**src/rtl/sort_stage_ctrl.sv**
```systemverilog
// rtl/sort_stage_ctrl.sv - sort_pkg, combinational sort_stage and its iteration controller sort_stage_ctrl
//
// sort_pkg        : default vector geometry (M words of N bits).
// sort_stage      : combinational min-extraction stage.
//   i_chi  in  [M][N] vector under sort
//   o_chi  out [M][N] i_chi with the extracted minimum replaced by all-ones
//   o_y_q  out N      minimum word of i_chi
// sort_stage_ctrl : loads one vector, iterates it through sort_stage M times
//                   and streams the extracted minima out in ascending order.
//   i_clk, i_rst_n        clock, asynchronous active-low reset
//   i_chi, i_valid        input vector and its valid
//   o_ready               input ready (IDLE only)
//   o_stage_chi           working register, drives sort_stage.i_chi
//   i_stage_chi           sort_stage.o_chi
//   i_stage_y_q           sort_stage.o_y_q
//   o_y, o_y_valid        registered output word stream
//   o_y_last              marks the M-th word of a vector
//   i_y_ready             downstream ready
//   o_busy                high in RUN or DRAIN

package sort_pkg;
  localparam int M = 4;
  localparam int N = 8;
endpackage


module sort_stage_ctrl #(
  parameter int M = sort_pkg::M,
  parameter int N = sort_pkg::N
) (
  input  logic                i_clk,
  input  logic                i_rst_n,
  input  logic [M-1:0][N-1:0] i_chi,
  input  logic                i_valid,
  output logic                o_ready,
  output logic [M-1:0][N-1:0] o_stage_chi,
  input  logic [M-1:0][N-1:0] i_stage_chi,
  input  logic [N-1:0]        i_stage_y_q,
  output logic [N-1:0]        o_y,
  output logic                o_y_valid,
  output logic                o_y_last,
  input  logic                i_y_ready,
  output logic                o_busy
);

  localparam int CW = $clog2(M + 1);

  typedef enum logic [1:0] {
    IDLE  = 2'd0,
    RUN   = 2'd1,
    DRAIN = 2'd2
  } state_t;

  state_t               state, state_nxt;
  logic [CW-1:0]        cnt, cnt_nxt;
  logic [M-1:0][N-1:0]  work_nxt;
  logic [N-1:0]         y_nxt;
  logic                 y_valid_nxt;
  logic                 y_last_nxt;
  logic                 fire;
  logic                 final_pass;

  // A new word may be produced when the output slot is empty or being drained.
  assign fire       = !o_y_valid || i_y_ready;
  assign final_pass = (cnt == CW'(M - 1));

  assign o_ready = (state == IDLE);
  assign o_busy  = (state != IDLE);

  always_ff @(posedge i_clk or negedge i_rst_n) begin
    if (!i_rst_n) begin
      state       <= IDLE;
      cnt         <= '0;
      o_stage_chi <= '0;
      o_y         <= '0;
      o_y_valid   <= 1'b0;
      o_y_last    <= 1'b0;
    end else begin
      state       <= state_nxt;
      cnt         <= cnt_nxt;
      o_stage_chi <= work_nxt;
      o_y         <= y_nxt;
      o_y_valid   <= y_valid_nxt;
      o_y_last    <= y_last_nxt;
    end
  end

  always_comb begin
    state_nxt   = state;
    cnt_nxt     = cnt;
    work_nxt    = o_stage_chi;
    y_nxt       = o_y;
    y_valid_nxt = o_y_valid;
    y_last_nxt  = o_y_last;

    case (state)
      IDLE: begin
        if (i_valid) begin
          work_nxt  = i_chi;
          cnt_nxt   = '0;
          state_nxt = RUN;
        end
      end

      RUN: begin
        if (fire) begin
          y_nxt       = i_stage_y_q;
          y_valid_nxt = 1'b1;
          y_last_nxt  = final_pass;
          work_nxt    = i_stage_chi;
          cnt_nxt     = cnt + CW'(1);
          if (final_pass) begin
            state_nxt = DRAIN;
          end
        end
      end

      DRAIN: begin
        // Only the flagged last word is left; wait for it to be taken.
        if (i_y_ready && o_y_valid) begin
          y_valid_nxt = 1'b0;
          y_last_nxt  = 1'b0;
          state_nxt   = IDLE;
        end
      end

      default: begin
        state_nxt = IDLE;
      end
    endcase
  end

endmodule
```
**config.mk**
```make
export PLATFORM = ihp-sg13g2
export DESIGN_NAME = sort_stage_ctrl
export DESIGN_NICKNAME = d
export VERILOG_FILES = /design/src/rtl/sort_stage_ctrl.sv
export SDC_FILE = /design/constraint.sdc
export NUM_CORES = 1
export LEC_CHECK = 0
export ABC_AREA = 1
export BUFFER_PORTS_ARGS = -buffer_cell sg13g2_buf_2
export CORE_ASPECT_RATIO = 1.5
export CORE_UTILIZATION = 44
export CTS_CLUSTER_SIZE = 8
export DETAILED_ROUTE_END_ITERATION = 16
export GPL_ROUTABILITY_DRIVEN = 0
export GPL_TIMING_DRIVEN = 0
export MAX_ROUTING_LAYER = Metal4
export PLACE_DENSITY_LB_ADDON = 0.1
export SYNTH_ARGS = -nofsm -noshare
export SYNTH_HDL_FRONTEND = slang
export SYNTH_SLANG_ARGS = --single-unit
```
**constraint.sdc**
```tcl
create_clock -name i_clk -period 0.95 [get_ports i_clk]
set_input_delay 0.0475 -clock i_clk [delete_from_list [all_inputs] [get_ports i_clk]]
set_output_delay 0.0475 -clock i_clk [all_outputs]
set_load 0.05 [all_outputs]
```
==> results.md, run 1 <==
Floorplanning:
- The area of the die is 18700 um2.
- The initial standard-cell utilization of the core is 45.3%.
- Row generation in the floorplan step produced 32 rows.
- The die width is ~120 um.
- The vertical die dimension is around 160 um.
- The placeable core area is 9930 um2.
- The flow inserted 0 tap cells.
- The number of ports placed on the die boundary is 120.

STA:
- The final number of hold-violating endpoints is 0.
- Setup repair after global routing could not meet its margin everywhere.
- After layout, the worst path uses 101% of the clock period.
- The setup total negative slack is -0.0144 ns.
- The count of final max-slew check failures is 0.
- At the pin with the least slew margin, the transition time is 0.254 ns.
- The final number of setup-violating endpoints is 2.
- The number of max-fanout violations in the final report is 0.
- The final worst clock skew is ~0.0085 ns.
- The worst max-slew margin expressed relative to the limit is 89.9%.
- The maximum clock rate is around 1.0 GHz.
- Final hold analysis gives a worst-case slack of 0.0167 ns.
- The minimum setup slack in the final design is -0.00913 ns.
- The time the final worst path needs with I/O delays and setup is around 0.96 ns.

Global route:
- The first global-routing pass estimated 16900 um of wire.
- The largest net degree at the start of global routing is 9.
- For this run, the total global-route usage over all layers was measured as between 10% and 20%.
- The number of antenna violations at the first check in global routing is 0.
- The via count of the first global-routing pass came to 2473.
- The total overflow left after global routing is 0.

Routing:
- The post-route antenna net violation count is 0.
- For this block, the via count after detailed routing is 2382.
- The detailed-router iteration count before antenna repair is 4.
- After detailed routing, the number of remaining DRC violations is 0.
- The first routing iteration left 114 violations.
- The final layout contains routed wiring with a total length of around 11000 um.
- Dividing the detail-routed wire length by the instance count gives 23.1 um.
- Detailed routing placed a total of 4160 um of wire on Metal3.
- After detailed routing, the Metal4 layer carries 104 um of wire.
- The sum of routed wire segments on Metal2 is 6970 um.
- In the routed layout, each cell is associated on average with a via count of 4.89.

Yosys:
- Sequential elements use 51.2% of the synthesized area.
- Counting every net in the synthesized netlist gives 383.
- The largest total area in the synthesized netlist belongs to sg13g2_dfrbpq_1.
- The total of warnings raised by yosys is 1.
- In this run the mean area of a mapped cell was 14.7 um2.
- The most common flop cell mapped by yosys is sg13g2_dfrbpq_1.
- In the synthesized netlist, the cells that appear most often are 111 x sg13g2_nand2_1, 47 x sg13g2_dfrbpq_1, 38 x sg13g2_inv_1.
- By instance count, the leading cell after synthesis is sg13g2_nand2_1.
- In this run, distinct cell masters in the synthesized netlist total 19.
- The share of synthesized area in the top cell type comes to 51.2%.
- The number of standard cells after synthesis is between 300 and 400.
- By area the synthesized netlist is led by sg13g2_dfrbpq_1 51%, sg13g2_nand2_1 18%, sg13g2_nand2_2 7.5%.
- The synthesized flop and latch total is 47.
- Summing every instance area after synthesis gives between 4000 and 5000 um2.

Critical path:
- Of all nets on the critical path, the largest fanout is 8.
- The minimum setup slack among reg-to-reg paths is -0.009 ns.
- On the worst path, the slowest cell contributes a delay of approximately 0.23 ns.
- The critical path's slowest cell is sg13g2_dfrbpq_2.
- The startpoint of the worst-slack reg-to-reg timing path is state[1]$_DFFE_PN0P_.
- The critical path start-end classification is flop to flop.
- The end point of the critical path is o_stage_chi[11]$_DFFE_PN0P_.
- The data required time at the worst endpoint is 1.07 ns.
- The worst reg2reg path depth is 8.
- The critical path launch point is state[1]$_DFFE_PN0P_.
- The signal on the critical path passes through inv_4 -> nand2_2 -> buf_8 -> buf_16 -> buf_16 -> o21ai_1 -> nand2_2 -> nand2_1.
- STA classifies the critical path endpoint as a flop.
- The endpoint identified for the worst register-to-register timing path is o_stage_chi[11]$_DFFE_PN0P_.
- Data arrives at the worst endpoint at 1.08 ns.
- STA classifies the critical path startpoint as a flop.

Pwr:
- For this design the static power due to leakage is 242 nW.
- For this design the ratio of total power to cell area is around 1700 nW/um2.
- Across the VDD grid, the largest voltage drop is 18900 uV.

Finish:
- The design area is 7050 um2.
- The number of diodes added for antenna fixing is 0.
- The layout overhead on the synthesized area is 56.7%.
- The final instance count without filler cells is 487.
- At the end of the flow, the number of nets in the layout was 560.
- The fraction of layout cells with a size suffix above 1 is roughly half.

Clock tree:
- Clock tree synthesis selected as its root buffer the cell sg13g2_buf_4.
- Counting every sink on the clock net gives 47.
- The number of clock buffers added by TritonCTS is 9.
- At the later pin of the worst-skew pair, clock insertion delay measures around 0.24 ns.
- The H-tree was split into 3 levels.
- TritonCTS built the clock tree.
- No sink is reached through more buffers than the 2 on the longest clock path.
- After clock tree synthesis, the clock-pin slew on the worst setup and hold paths is 0.05 ns.

Flow run:
- Across the run, the number of max-cap violations was 0.

Place:
- Once placement finished, the instance area stood at 5900 um2.
- Detailed placement finished with a half-perimeter wire length of 8740 um.
- The worst slack after detailed placement is -0.360 ns.
- After detailed placement, the design holds a cell count of 448.
- Port buffering added 119 buffers.

Hold path:
- Along the worst hold path, the cell count comes to 2.
- The start point of the worst hold path is i_stage_y_q[2].
- The tightest min-delay check is of the input port to flop type.

Outcome:
- The final reports fail on setup timing.
- The flow ran to the end, but the final reports show violations.
[cells in the final DEF (no fill, tap or decap)]
master / netlist / layout
sg13g2_a21o_1: 1 / 1
sg13g2_buf_1: 2 / 26
sg13g2_buf_16: 0 / 16
sg13g2_buf_2: 9 / 124
sg13g2_buf_4: 1 / 11
sg13g2_buf_8: 3 / 12
sg13g2_dfrbpq_1: 47 / 44
sg13g2_dfrbpq_2: 0 / 3
sg13g2_dlygate4sd3_1: 0 / 5
sg13g2_inv_1: 38 / 38
sg13g2_inv_2: 1 / 1
sg13g2_inv_4: 0 / 1
sg13g2_mux2_1: 8 / 8
sg13g2_nand2_1: 111 / 74
sg13g2_nand2_2: 31 / 68
sg13g2_nand2b_2: 1 / 1
sg13g2_nand3_1: 3 / 3
sg13g2_nor2_1: 8 / 7
sg13g2_nor2_2: 2 / 3
sg13g2_nor2b_1: 3 / 3
sg13g2_nor3_1: 3 / 1
sg13g2_nor3_2: 1 / 3
sg13g2_o21ai_1: 34 / 34
[what timing repair did]
action	in CTS	in global routing
setup buffers	13	8
endpoints found under the setup margin	45	45
hold endpoints to repair	1	4
hold buffers	1	4
pin swaps	27	27
resized for setup	52	46
[layer usage]
layer | up-vias | share of wire [%] | track usage (%)
Metal1 | 1334 | - | -
Metal2 | 1029 | 62 | 23.6
Metal3 | 19 | 37 | 11.0
Metal4 | 0 | 0.93 | 0.0748
Metal5 | - | 0 | -
[layout make-up]
class | count | area, um2
Sequential cell | 47 | 2310
Clock inverter | 1 | 5.44
Clock buffer | 13 | 160
Multi-Input combinational cell | 206 | 1950
Buffer | 15 | 461
Fill cell | 499 | 2880
Inverter | 39 | 220
Timing Repair Buffer | 166 | 1940
[cells by family after synthesis]
family                 count (synthesis)  synth area share, %
buffers and inverters                 54                 8.79
muxes                                  8                 3.23
AOI/OAI and AO/OA                     35                 7.14
and+or+nand+nor                      163                 29.7
DFF                                   47                 51.2
[power by group]
part	switching [W]	internal, W
Sequential	0.000345	0.00399
Combinational	0.00365	0.00335
Clock	0.000458	0.000399
Total	0.00446	0.00774
[how the worst min path moves through the flow]
stage	end	slack (ns)
after global routing	o_y[6]$_DFFE_PN0P_	0.002
final	o_y[2]$_DFFE_PN0P_	0.02
after detailed placement	o_y[0]$_DFFE_PN0P_	0.24
after CTS	o_y[5]$_DFFE_PN0P_	0.000005
after floorplan	cnt[0]$_DFFE_PN0P_	0.14
after global placement	o_y[0]$_DFFE_PN0P_	0.24
[registers in the layout (all words and copies together), names as in the netlist]
signal / count
o_stage_chi: 32
o_y_last: 1
o_y: 8
o_y_valid: 1
state: 2
cnt: 3
[critical path, delay by kind of cell (launching register included)]
kind | cells | cell delay, ns
AOI/OAI and AO/OA | 1 | 0.13
buffers and inverters | 4 | 0.31
DFF | 1 | 0.23
and+or+nand+nor | 3 | 0.19
[metrics by stage]
stage	util (%)	power (W)
6_report	71.0	0.0122
5_1_grt	71.0	0.0128
4_1_cts	66.4	0.0115
3_5_place_dp	59.4	0.00951
3_3_place_gp	57.8	0.00925
2_1_floorplan	-	0.00797
Power figures use the tool's default switching activity.
==> run 2, diff against run 1 <==
--- a/config.mk
+++ b/config.mk
@@ -13,7 +13,6 @@
 export DETAILED_ROUTE_END_ITERATION = 16
 export GPL_ROUTABILITY_DRIVEN = 0
 export GPL_TIMING_DRIVEN = 0
-export MAX_ROUTING_LAYER = Metal4
 export PLACE_DENSITY_LB_ADDON = 0.1
 export SYNTH_ARGS = -nofsm -noshare
 export SYNTH_HDL_FRONTEND = slang
==> run 2 against run 1 <==
Effect of this change:
- the run still ends with setup timing unresolved
- worst setup slack lost 0.0015 ns
- critical path depth is the same
- hold slack gained 0.00064 ns
- fmax shrank 0.15%
- count of clock-buffer cells in the layout is the same
- wire length shrank 1.4%
- critical path type unchanged
- power shrank 5.4%
- sequential share of layout area grew 1.5 points
- register-to-register slack is essentially flat
- clock power is essentially flat
- largest cell class is now sequential cells
==> results.md, run 2 (same netlist as run 1, synthesis figures left out) <==
Clock tree:
- The CTS sink count was 47 (unchanged).
- The total number of H-tree levels is 3 (unchanged).
- The number of buffers created by CTS is 9 (unchanged).
- The CTS tree is built.
- The largest buffer count on any clock path is 2 (unchanged).
- The clock latency reported for the late side of the worst-skew pair came to 0.24 ns (about the same).
- The clock transition at the registers of the reported paths came to 0.05 ns (about the same).
- The clock tree root driver cell is sg13g2_buf_4.

Global route:
- The global route total overflow is 0 (unchanged).
- The overall fraction of global-route tracks in use is 8.29% (-3.2 points).
- The via count of the first global-routing pass was 2463 (-0.40%).
- The largest net degree at the start of global routing is 9 (unchanged).
- The number of antenna violations at the first check in global routing came to 0 (unchanged).
- The global-route wire length before repair is 16800 um (-0.12%).

Floorplanning:
- The die width is 118 um (unchanged).
- The tap cell count is 0 (unchanged).
- The count of standard-cell rows was 32 (unchanged).
- The area of the die is 18700 um2 (unchanged).
- The initial standard-cell utilization of the core is 45.3% (unchanged).
- The placeable core area was 9930 um2 (unchanged).
- The vertical die dimension is 159 um (unchanged).
- The number of ports placed on the die boundary is 120 (unchanged).

Place:
- The number of port buffers is 119 (unchanged).
- The estimated wirelength of the detail-placed design came to 8740 um (unchanged).
- The placed standard-cell area came to 5900 um2 (unchanged).
- The worst slack after detailed placement is -0.360 ns (unchanged).
- The number of cells after detailed placement is 448 (unchanged).

Finish:
- In the final layout, the registers with the most flip-flops are o_stage_chi (32), o_y (8), cnt (3).
- The sequential cell area is 2310 um2 (unchanged).
- The number of diodes added for antenna fixing was 0 (unchanged).
- The final instance count without filler cells is 483 (-0.82%).
- The most common cell after layout, fill and taps aside is sg13g2_buf_2.
- More flip-flops sit in one register than any other, and that register is o_stage_chi.
- The number of flip-flops in the largest register is 32 (unchanged).
- The post-layout net count came to 556 (-0.71%).
- The count of fill cells added during filler insertion came to 519 (+4.0%).
- The design area is 6740 um2 (-4.5%).
- The area growth from synthesis to layout is 49.7%.
- In the layout the commonest cells are 122 x sg13g2_buf_2, 93 x sg13g2_nand2_1, 49 x sg13g2_nand2_2.
- The fraction of layout cells with a size suffix above 1 is 45.8% (-4.1 points).
- The combined area of the multi-input logic cells is 1890 um2 (-3.5%).

Routing:
- The count of unresolved DRC violations after routing is 0 (unchanged).
- The violation count after the first detailed-routing iteration is 90 (-21%).
- The post-route antenna net violation count is 0 (unchanged).
- The average via count per standard cell was 4.91 (+0.36%).
- The final routed wire length divided by cell count is 22.9 um (-0.61%).
- The routed wire length came to 11100 um (-1.4%).
- The detailed-router iteration count before antenna repair is 4 (unchanged).
- The Metal4 layer wire length in the routed design is 151 um (+45%).
- The number of vias after detailed routing was 2371 (-0.46%).
- The total Metal3 wirelength after detailed routing is 4100 um (-1.5%).
- The sum of routed wire segments on Metal2 is 6820 um (-2.1%).

Critical path:
- The endpoint class of the critical path is a flop.
- The data required time at the worst endpoint is 1.07 ns (about the same).
- The category of the worst setup path launch point is a flop.
- The maximum fanout along the worst path is 8 (unchanged).
- The arrival time at the worst endpoint came to 1.08 ns (about the same).
- The worst reg2reg path depth is 8 (unchanged).
- The critical path in this run is classified as flop to flop.

STA:
- The maximum clock rate is 1.04 GHz (-0.15%).
- The setup total negative slack came to -0.0172 ns (-0.00282 ns).
- The slew at the pin closest to its max-slew limit is 0.256 ns (+0.00266 ns).
- Setup repair after global routing could not meet its margin everywhere.
- The final number of setup-violating endpoints was 4 (+2).
- The final worst clock skew came to 0.00698 ns (-0.00157 ns).
- The share of the clock period used by the worst path is 101% (+0.16 points).
- The final number of hold-violating endpoints is 0 (unchanged).
- The minimum setup slack in the final design was -0.0106 ns (-0.00147 ns).
- The count of final max-slew check failures is 0 (unchanged).
- The worst max-slew margin expressed relative to the limit is 89.8% (-0.11 points).
- The number of max-fanout violations in the final report is 0 (unchanged).
- The time the final worst path needs with I/O delays and setup is 0.961 ns (+0.00147 ns).

Pwr:
- The portion of total power attributed to combinational logic was 55.1% (-2.3 points).
- The switching fraction of total power was 37.1% (+0.56 points).
- The overall power is 0.0115 W (-5.4%).
- The internal power consumption is 0.00725 W (-6.2%).
- The sequential fraction of design power is 37.4% (+1.9 points).
- The peak supply drop is 19800 uV (+4.4%).
- The clock network fraction of total power is 7.4% (+0.4 points).
- The static power due to leakage came to 255 nW (+5.1%).
- The power density over the cells came to 1710 nW/um2 (-0.98%).
- The switching power summed over all nets was 0.00428 W (-3.9%).

Hold path:
- The number of instances on the worst hold path came to 2 (unchanged).
- The type of the tightest min-delay check is input port to flop.

Outcome:
- The checks that failed: setup timing.
- The flow ran to the end, but the final reports show violations.

Flow run:
- The number of maximum-capacitance constraint violations is 0 (unchanged).
-- run 2: changes by cell type in the layout (fill, tap and decap cells not counted) --
cell / before / now
sg13g2_nand2_2: 68 / 49
sg13g2_buf_8: 12 / 20
sg13g2_buf_2: 124 / 122
sg13g2_buf_16: 16 / 7
sg13g2_buf_1: 26 / 25
sg13g2_nand2_1: 74 / 93
-- run 2: what timing repair did --
item | in CTS | in global routing
gates resized for setup | 52 | 16
pin swaps | 27 | 10
setup buffers | 13 | 4
endpoints found under the hold margin | 1 | 4
hold buffers | 1 | 4
endpoints found under the setup margin | 45 | 45
-- run 2: cell type report --
cell class / instances / area share (%)
buffer: 15 / 5.55
timing repair buffer: 162 / 26.5
multi-input combinational: 206 / 28.0
clock buffer: 13 / 2.37
clock inverter: 1 / 0.0808
sequential: 47 / 34.3
inverter: 39 / 3.26
-- run 2: critical path, stage by stage, from the launching register on --
cell and delay (ns):
sg13g2_dfrbpq_2 0.22, sg13g2_buf_1 0.10, sg13g2_nor3_2 0.05, sg13g2_nor3_2 0.12, sg13g2_buf_8 0.11, sg13g2_buf_8 0.08, sg13g2_buf_8 0.08, sg13g2_nand2_2 0.05
sg13g2_nand2_1 0.04
-- run 2: power groups by stage --
stage               Combinational (W)  Clock, W  Sequential, W
floorplan                     0.00230         0        0.00567
global placement              0.00492         0        0.00433
detailed placement            0.00515         0        0.00436
CTS                           0.00628  0.000870        0.00432
global route                  0.00679  0.000958        0.00439
finish                        0.00636  0.000857        0.00432
-- run 2: stage by stage --
| step | utilization, % | hold slack (ns) |
|---|---|---|
| floorplan | - | 0.145 |
| global placement | 57.8 | 0.239 |
| detailed placement | 59.4 | 0.241 |
| CTS | 66.4 | 0.00000477 |
| global route | 67.9 | 0.00210 |
| finish | 67.9 | 0.0173 |
-- run 2: final timing paths --
check                                                 start                           to  slack, ns
worst min register to register  o_stage_chi[14]$_DFFE_PN0P_  o_stage_chi[14]$_DFFE_PN0P_       0.29
worst max register to register         state[0]$_DFFE_PN0P_  o_stage_chi[16]$_DFFE_PN0P_      -0.01
min in group asynchronous                           i_rst_n   o_stage_chi[8]$_DFFE_PN0P_       0.17
worst max-delay path                   state[0]$_DFFE_PN0P_  o_stage_chi[16]$_DFFE_PN0P_      -0.01
max in group asynchronous                           i_rst_n   o_stage_chi[1]$_DFFE_PN0P_       0.42
worst min-delay path                         i_stage_y_q[2]           o_y[2]$_DFFE_PN0P_       0.02
-- run 2: metal layers --
layer | GRT usage (%) | share of wire (%)
Metal5 | 0 | 0
Metal4 | 0.0748 | 1.4
Metal3 | 11.0 | 37
Metal2 | 23.7 | 62
==> run 3, diff against run 2 <==
--- a/config.mk
+++ b/config.mk
@@ -5,10 +5,9 @@
 export SDC_FILE = /design/constraint.sdc
 export NUM_CORES = 1
 export LEC_CHECK = 0
-export ABC_AREA = 1
 export BUFFER_PORTS_ARGS = -buffer_cell sg13g2_buf_2
 export CORE_ASPECT_RATIO = 1.5
-export CORE_UTILIZATION = 44
+export CORE_UTILIZATION = 43
 export CTS_CLUSTER_SIZE = 8
 export DETAILED_ROUTE_END_ITERATION = 16
 export GPL_ROUTABILITY_DRIVEN = 0
@@ -17,3 +16,4 @@
 export SYNTH_ARGS = -nofsm -noshare
 export SYNTH_HDL_FRONTEND = slang
 export SYNTH_SLANG_ARGS = --single-unit
+export TNS_END_PERCENT = 5
==> run 3 against run 2 <==
Effect of this change:
- the flow still finishes with violations (setup timing)
- synthesized cell count down 46%
- global-route usage down 1.3 points
- final area down 11%
- die area down 4.9%
- combinational power down 96%
- sequential share of layout area up 4.2 points
- largest cell class unchanged
- sequential cell count unchanged
- count of clock-buffer cells in the layout down 4
==> results.md, run 3 <==
Outcome:
- The run finished, with violations left.
- The final reports fail on setup timing.

Critical path:
- The maximum fanout along the worst path is 8 (unchanged).
- The largest delay contributor family on the critical path is buffers and inverters.
- The data required time at the worst endpoint is 1.06 ns (about the same).
- Traced cell by cell, the critical path runs through buf_8 -> nand2b_1 -> buf_8 -> nor2_2 -> buf_2 -> buf_8 -> mux2_1.
- The combined buffer and inverter count along the critical path is 4 (unchanged).
- The worst setup path is launched from a flop.
- The logic depth of the worst path, buffers included was 7 (-1).
- The largest individual stage delay along the critical path comes from the cell sg13g2_dfrbpq_2.
- The critical path start-end classification is flop to flop.
- The endpoint class of the critical path is a flop.
- The dominant cell type by count on the critical path is sg13g2_buf_8.
- The worst reg2reg path depth is 7 (-1).
- The arrival time at the worst endpoint is 1.11 ns (+0.03 ns).
- The maximum cell stage delay along the critical path was 0.21 ns (about the same).

Global route:
- The largest net degree at the start of global routing is 9 (unchanged).
- The number of antenna violations at the first check in global routing is 0 (unchanged).
- The via count of the first global-routing pass is 1998 (-19%).
- The overall fraction of global-route tracks in use is 6.97% (-1.3 points).
- The global-route wire length before repair is 13300 um (-21%).
- The global route total overflow is 0 (unchanged).

Place:
- The worst slack after detailed placement is -0.480 ns (-0.120 ns).
- The number of port buffers is 119 (unchanged).
- The placed standard-cell area is 5310 um2 (-10%).
- The estimated wirelength of the detail-placed design is 7300 um (-17%).

Yosys:
- sg13g2_dfrbpq_1 takes more of the synthesized area than any other cell.
- The most common flop cell mapped by yosys is sg13g2_dfrbpq_1.
- The synthesized flop and latch total came to 47 (unchanged).
- The synthesized area per cell came to 24.9 um2 (+70%).
- The area share of the largest cell type after synthesis came to 56.1% (+4.9 points).
- The number of standard cells after synthesis is 165 (-46%).
- The number of distinct standard cells referenced by the synthesized netlist came to 21 (+2).
- The total of warnings raised by yosys is 1 (unchanged).
- By area the synthesized netlist is led by sg13g2_dfrbpq_1 56%, sg13g2_mux2_1 30%, sg13g2_mux2_2 1.9%.
- The sequential cell area fraction in the yosys report was 56.1% (+4.9 points).
- The total nets after synthesis was 241 (-37%).
- The mapped cell area was 4110 um2 (-8.8%).
- By count the netlist is led by 68 x sg13g2_mux2_1, 47 x sg13g2_dfrbpq_1, 5 x sg13g2_a21oi_1, 5 x sg13g2_inv_1.
- The library cell with the highest instance count after synthesis is sg13g2_mux2_1.

Finish:
- Relative to the synthesized area, the layout overhead comes to 46.2%.
- The number of diodes added for antenna fixing is 0 (unchanged).
- The post-layout net count is 407 (-27%).
- The fraction of layout cells with a size suffix above 1 is 48.8% (+3.0 points).
- The design area was 6000 um2 (-11%).
- The most common cell after layout, fill and taps aside is sg13g2_buf_2.
- The number of flip-flops in the largest register is 32 (unchanged).
- The register bank with the most flops is o_stage_chi.
- In the layout the commonest cells are 120 x sg13g2_buf_2, 68 x sg13g2_mux2_1, 44 x sg13g2_dfrbpq_1.
- In the final layout, the registers with the most flip-flops are o_stage_chi (32), o_y (8), cnt (3).

Pwr:
- The static power due to leakage came to 256 nW (+0.63%).
- The peak supply drop came to 3820 uV (-81%).
- The power density over the cells came to 609 nW/um2 (-64%).

Hold path:
- The number of instances on the worst hold path is 3 (+1).
- The type of the tightest min-delay check is input port to flop.

Routing:
- The violation count after the first detailed-routing iteration is 51 (-43%).
- The final routed wire length divided by cell count is 27.3 um (+19%).
- The sum of routed wire segments on Metal2 is 4760 um (-30%).
- The number of vias after detailed routing is 1716 (-28%).
- The Metal4 layer wire length in the routed design is 30 um (-80%).
- The post-route antenna net violation count is 0 (unchanged).
- The total Metal3 wirelength after detailed routing is 4200 um (+2.5%).
- The average via count per standard cell was 5.20 (+5.9%).
- The detailed-router iteration count before antenna repair is 4 (unchanged).
- The count of unresolved DRC violations after routing is 0 (unchanged).
- The routed wire length was 9000 um (-19%).

Floorplanning:
- The tap cell count is 0 (unchanged).
- The placeable core area was 9280 um2 (-6.5%).
- The number of ports placed on the die boundary was 120 (unchanged).
- The area of the die came to 17800 um2 (-4.9%).
- The vertical die dimension came to 155 um (-2.6%).
- The initial standard-cell utilization of the core is 44.2% (-1.1 points).
- The die width is 115 um (-2.4%).
- The count of standard-cell rows is 31 (-3.1%).

Clock tree:
- The clock tree root driver cell is sg13g2_buf_4.
- The largest buffer count on any clock path is 2 (unchanged).
- The clock transition at the registers of the reported paths was 0.04 ns (about the same).
- The CTS tree is built.
- The total number of H-tree levels was 3 (unchanged).
- The clock latency reported for the late side of the worst-skew pair was 0.23 ns (about the same).
- The CTS sink count is 47 (unchanged).
- The number of buffers created by CTS is 9 (unchanged).

STA:
- The share of the clock period used by the worst path is 105% (+4.1 points).
- Setup repair after global routing could not meet its margin everywhere.
- The count of final max-slew check failures came to 0 (unchanged).
- The time the final worst path needs with I/O delays and setup came to 1.00 ns (+0.0390 ns).
- The final number of hold-violating endpoints is 0 (unchanged).
- The slew at the pin closest to its max-slew limit is 0.232 ns (-0.0240 ns).
- The worst max-slew margin expressed relative to the limit came to 90.7% (+0.96 points).
- The worst hold slack across all endpoints was 0.0900 ns (+0.0727 ns).
- The final number of setup-violating endpoints is 33 (+29).
- The minimum setup slack in the final design is -0.0496 ns (-0.0390 ns).
- The number of max-fanout violations in the final report came to 0 (unchanged).
- The maximum clock rate is 1.00 GHz (-3.9%).
- The setup total negative slack came to -1.11 ns (-1.09 ns).
- The final worst clock skew is 0.00210 ns (-0.00488 ns).

Flow run:
- The number of maximum-capacitance constraint violations came to 0 (unchanged).
-- run 3: cell types whose count changed in the layout (fill, tap and decap cells not counted), sizes merged, moves of 2 or more --
cell | previous run | this run
nand2 | 142 | 4
o21ai | 34 | 4
nor2 | 10 | 3
mux2 | 8 | 72
nand3 | 3 | 1
buf | 185 | 165
and2 | 0 | 4
inv | 40 | 6
dlygate4sd3 | 5 | 8
a22oi | 0 | 2
nor3 | 4 | 2
a21oi | 0 | 6
-- run 3: final cells by class --
cell class                      count  area (um2)
Fill cell                         457        3280
Timing Repair Buffer              156        1670
Sequential cell                    47        2310
Clock buffer                        9         131
Multi-Input combinational cell    104        1620
Clock inverter                      1        5.44
Buffer                              8         240
Inverter                            5        30.8
-- run 3: report_power, final --
group / internal (W) / total [W] / switching, W
Combinational: 0.000146 / 0.000246 / 0.000100
Clock: 0.000351 / 0.000748 / 0.000397
Sequential: 0.00265 / 0.00266 / 0.00000456
-- run 3: routing by layer --
metal | part of all wire, % | global-route usage [%]
Metal4 | 0.33 | 0
Metal3 | 47 | 12.0
Metal5 | 0.067 | 0
Metal2 | 53 | 16.3
-- run 3: cell families after synthesis --
kind of cell           share of synthesized area [%]
AOI/OAI and AO/OA                               3.18
buffers and inverters                           4.86
DFF                                             56.1
muxes                                           32.0
and+or+nand+nor                                 3.89
-- run 3: timing repair --
| action | 4_1_cts | 5_1_grt |
|---|---|---|
| hold buffers | 1 | 7 |
| setup endpoints to repair | 47 | 44 |
| resized for setup | 42 | 4 |
| setup buffers | 13 | 0 |
| pin swaps | 0 | 1 |
| hold endpoints to repair | 1 | 7 |
-- run 3: path summary, 6_finish.rpt --
kind | from | end | slack, ns
worst max-delay path | state[0]$_DFFE_PN0P_ | o_y[6]$_DFFE_PN0P_ | -0.05
worst min-delay path | i_chi[11] | o_stage_chi[11]$_DFFE_PN0P_ | 0.09
worst max register to register | state[0]$_DFFE_PN0P_ | o_y[6]$_DFFE_PN0P_ | -0.05
worst min register to register | o_y_last$_DFFE_PN0P_ | o_y_last$_DFFE_PN0P_ | 0.30
max in group asynchronous | i_rst_n | o_stage_chi[14]$_DFFE_PN0P_ | 0.47
min in group asynchronous | i_rst_n | o_stage_chi[3]$_DFFE_PN0P_ | 0.17
-- run 3: worst min-delay path: cells and delay by family --
family	cells	cell delay, ns
mux	2	0.16
buf+inv	1	0.05
-- run 3: stage by stage --
| step | total power (W) | util [%] | instances |
|---|---|---|---|
| after detailed placement | 0.00292 | 57.2 | 300 |
| after floorplan | 0.00277 | - | 165 |
| final | 0.00365 | 64.7 | 330 |
| after global placement | 0.00291 | 55.9 | 284 |
| after global routing | 0.00377 | 64.7 | 330 |
| after CTS | 0.00366 | 63.0 | 323 |
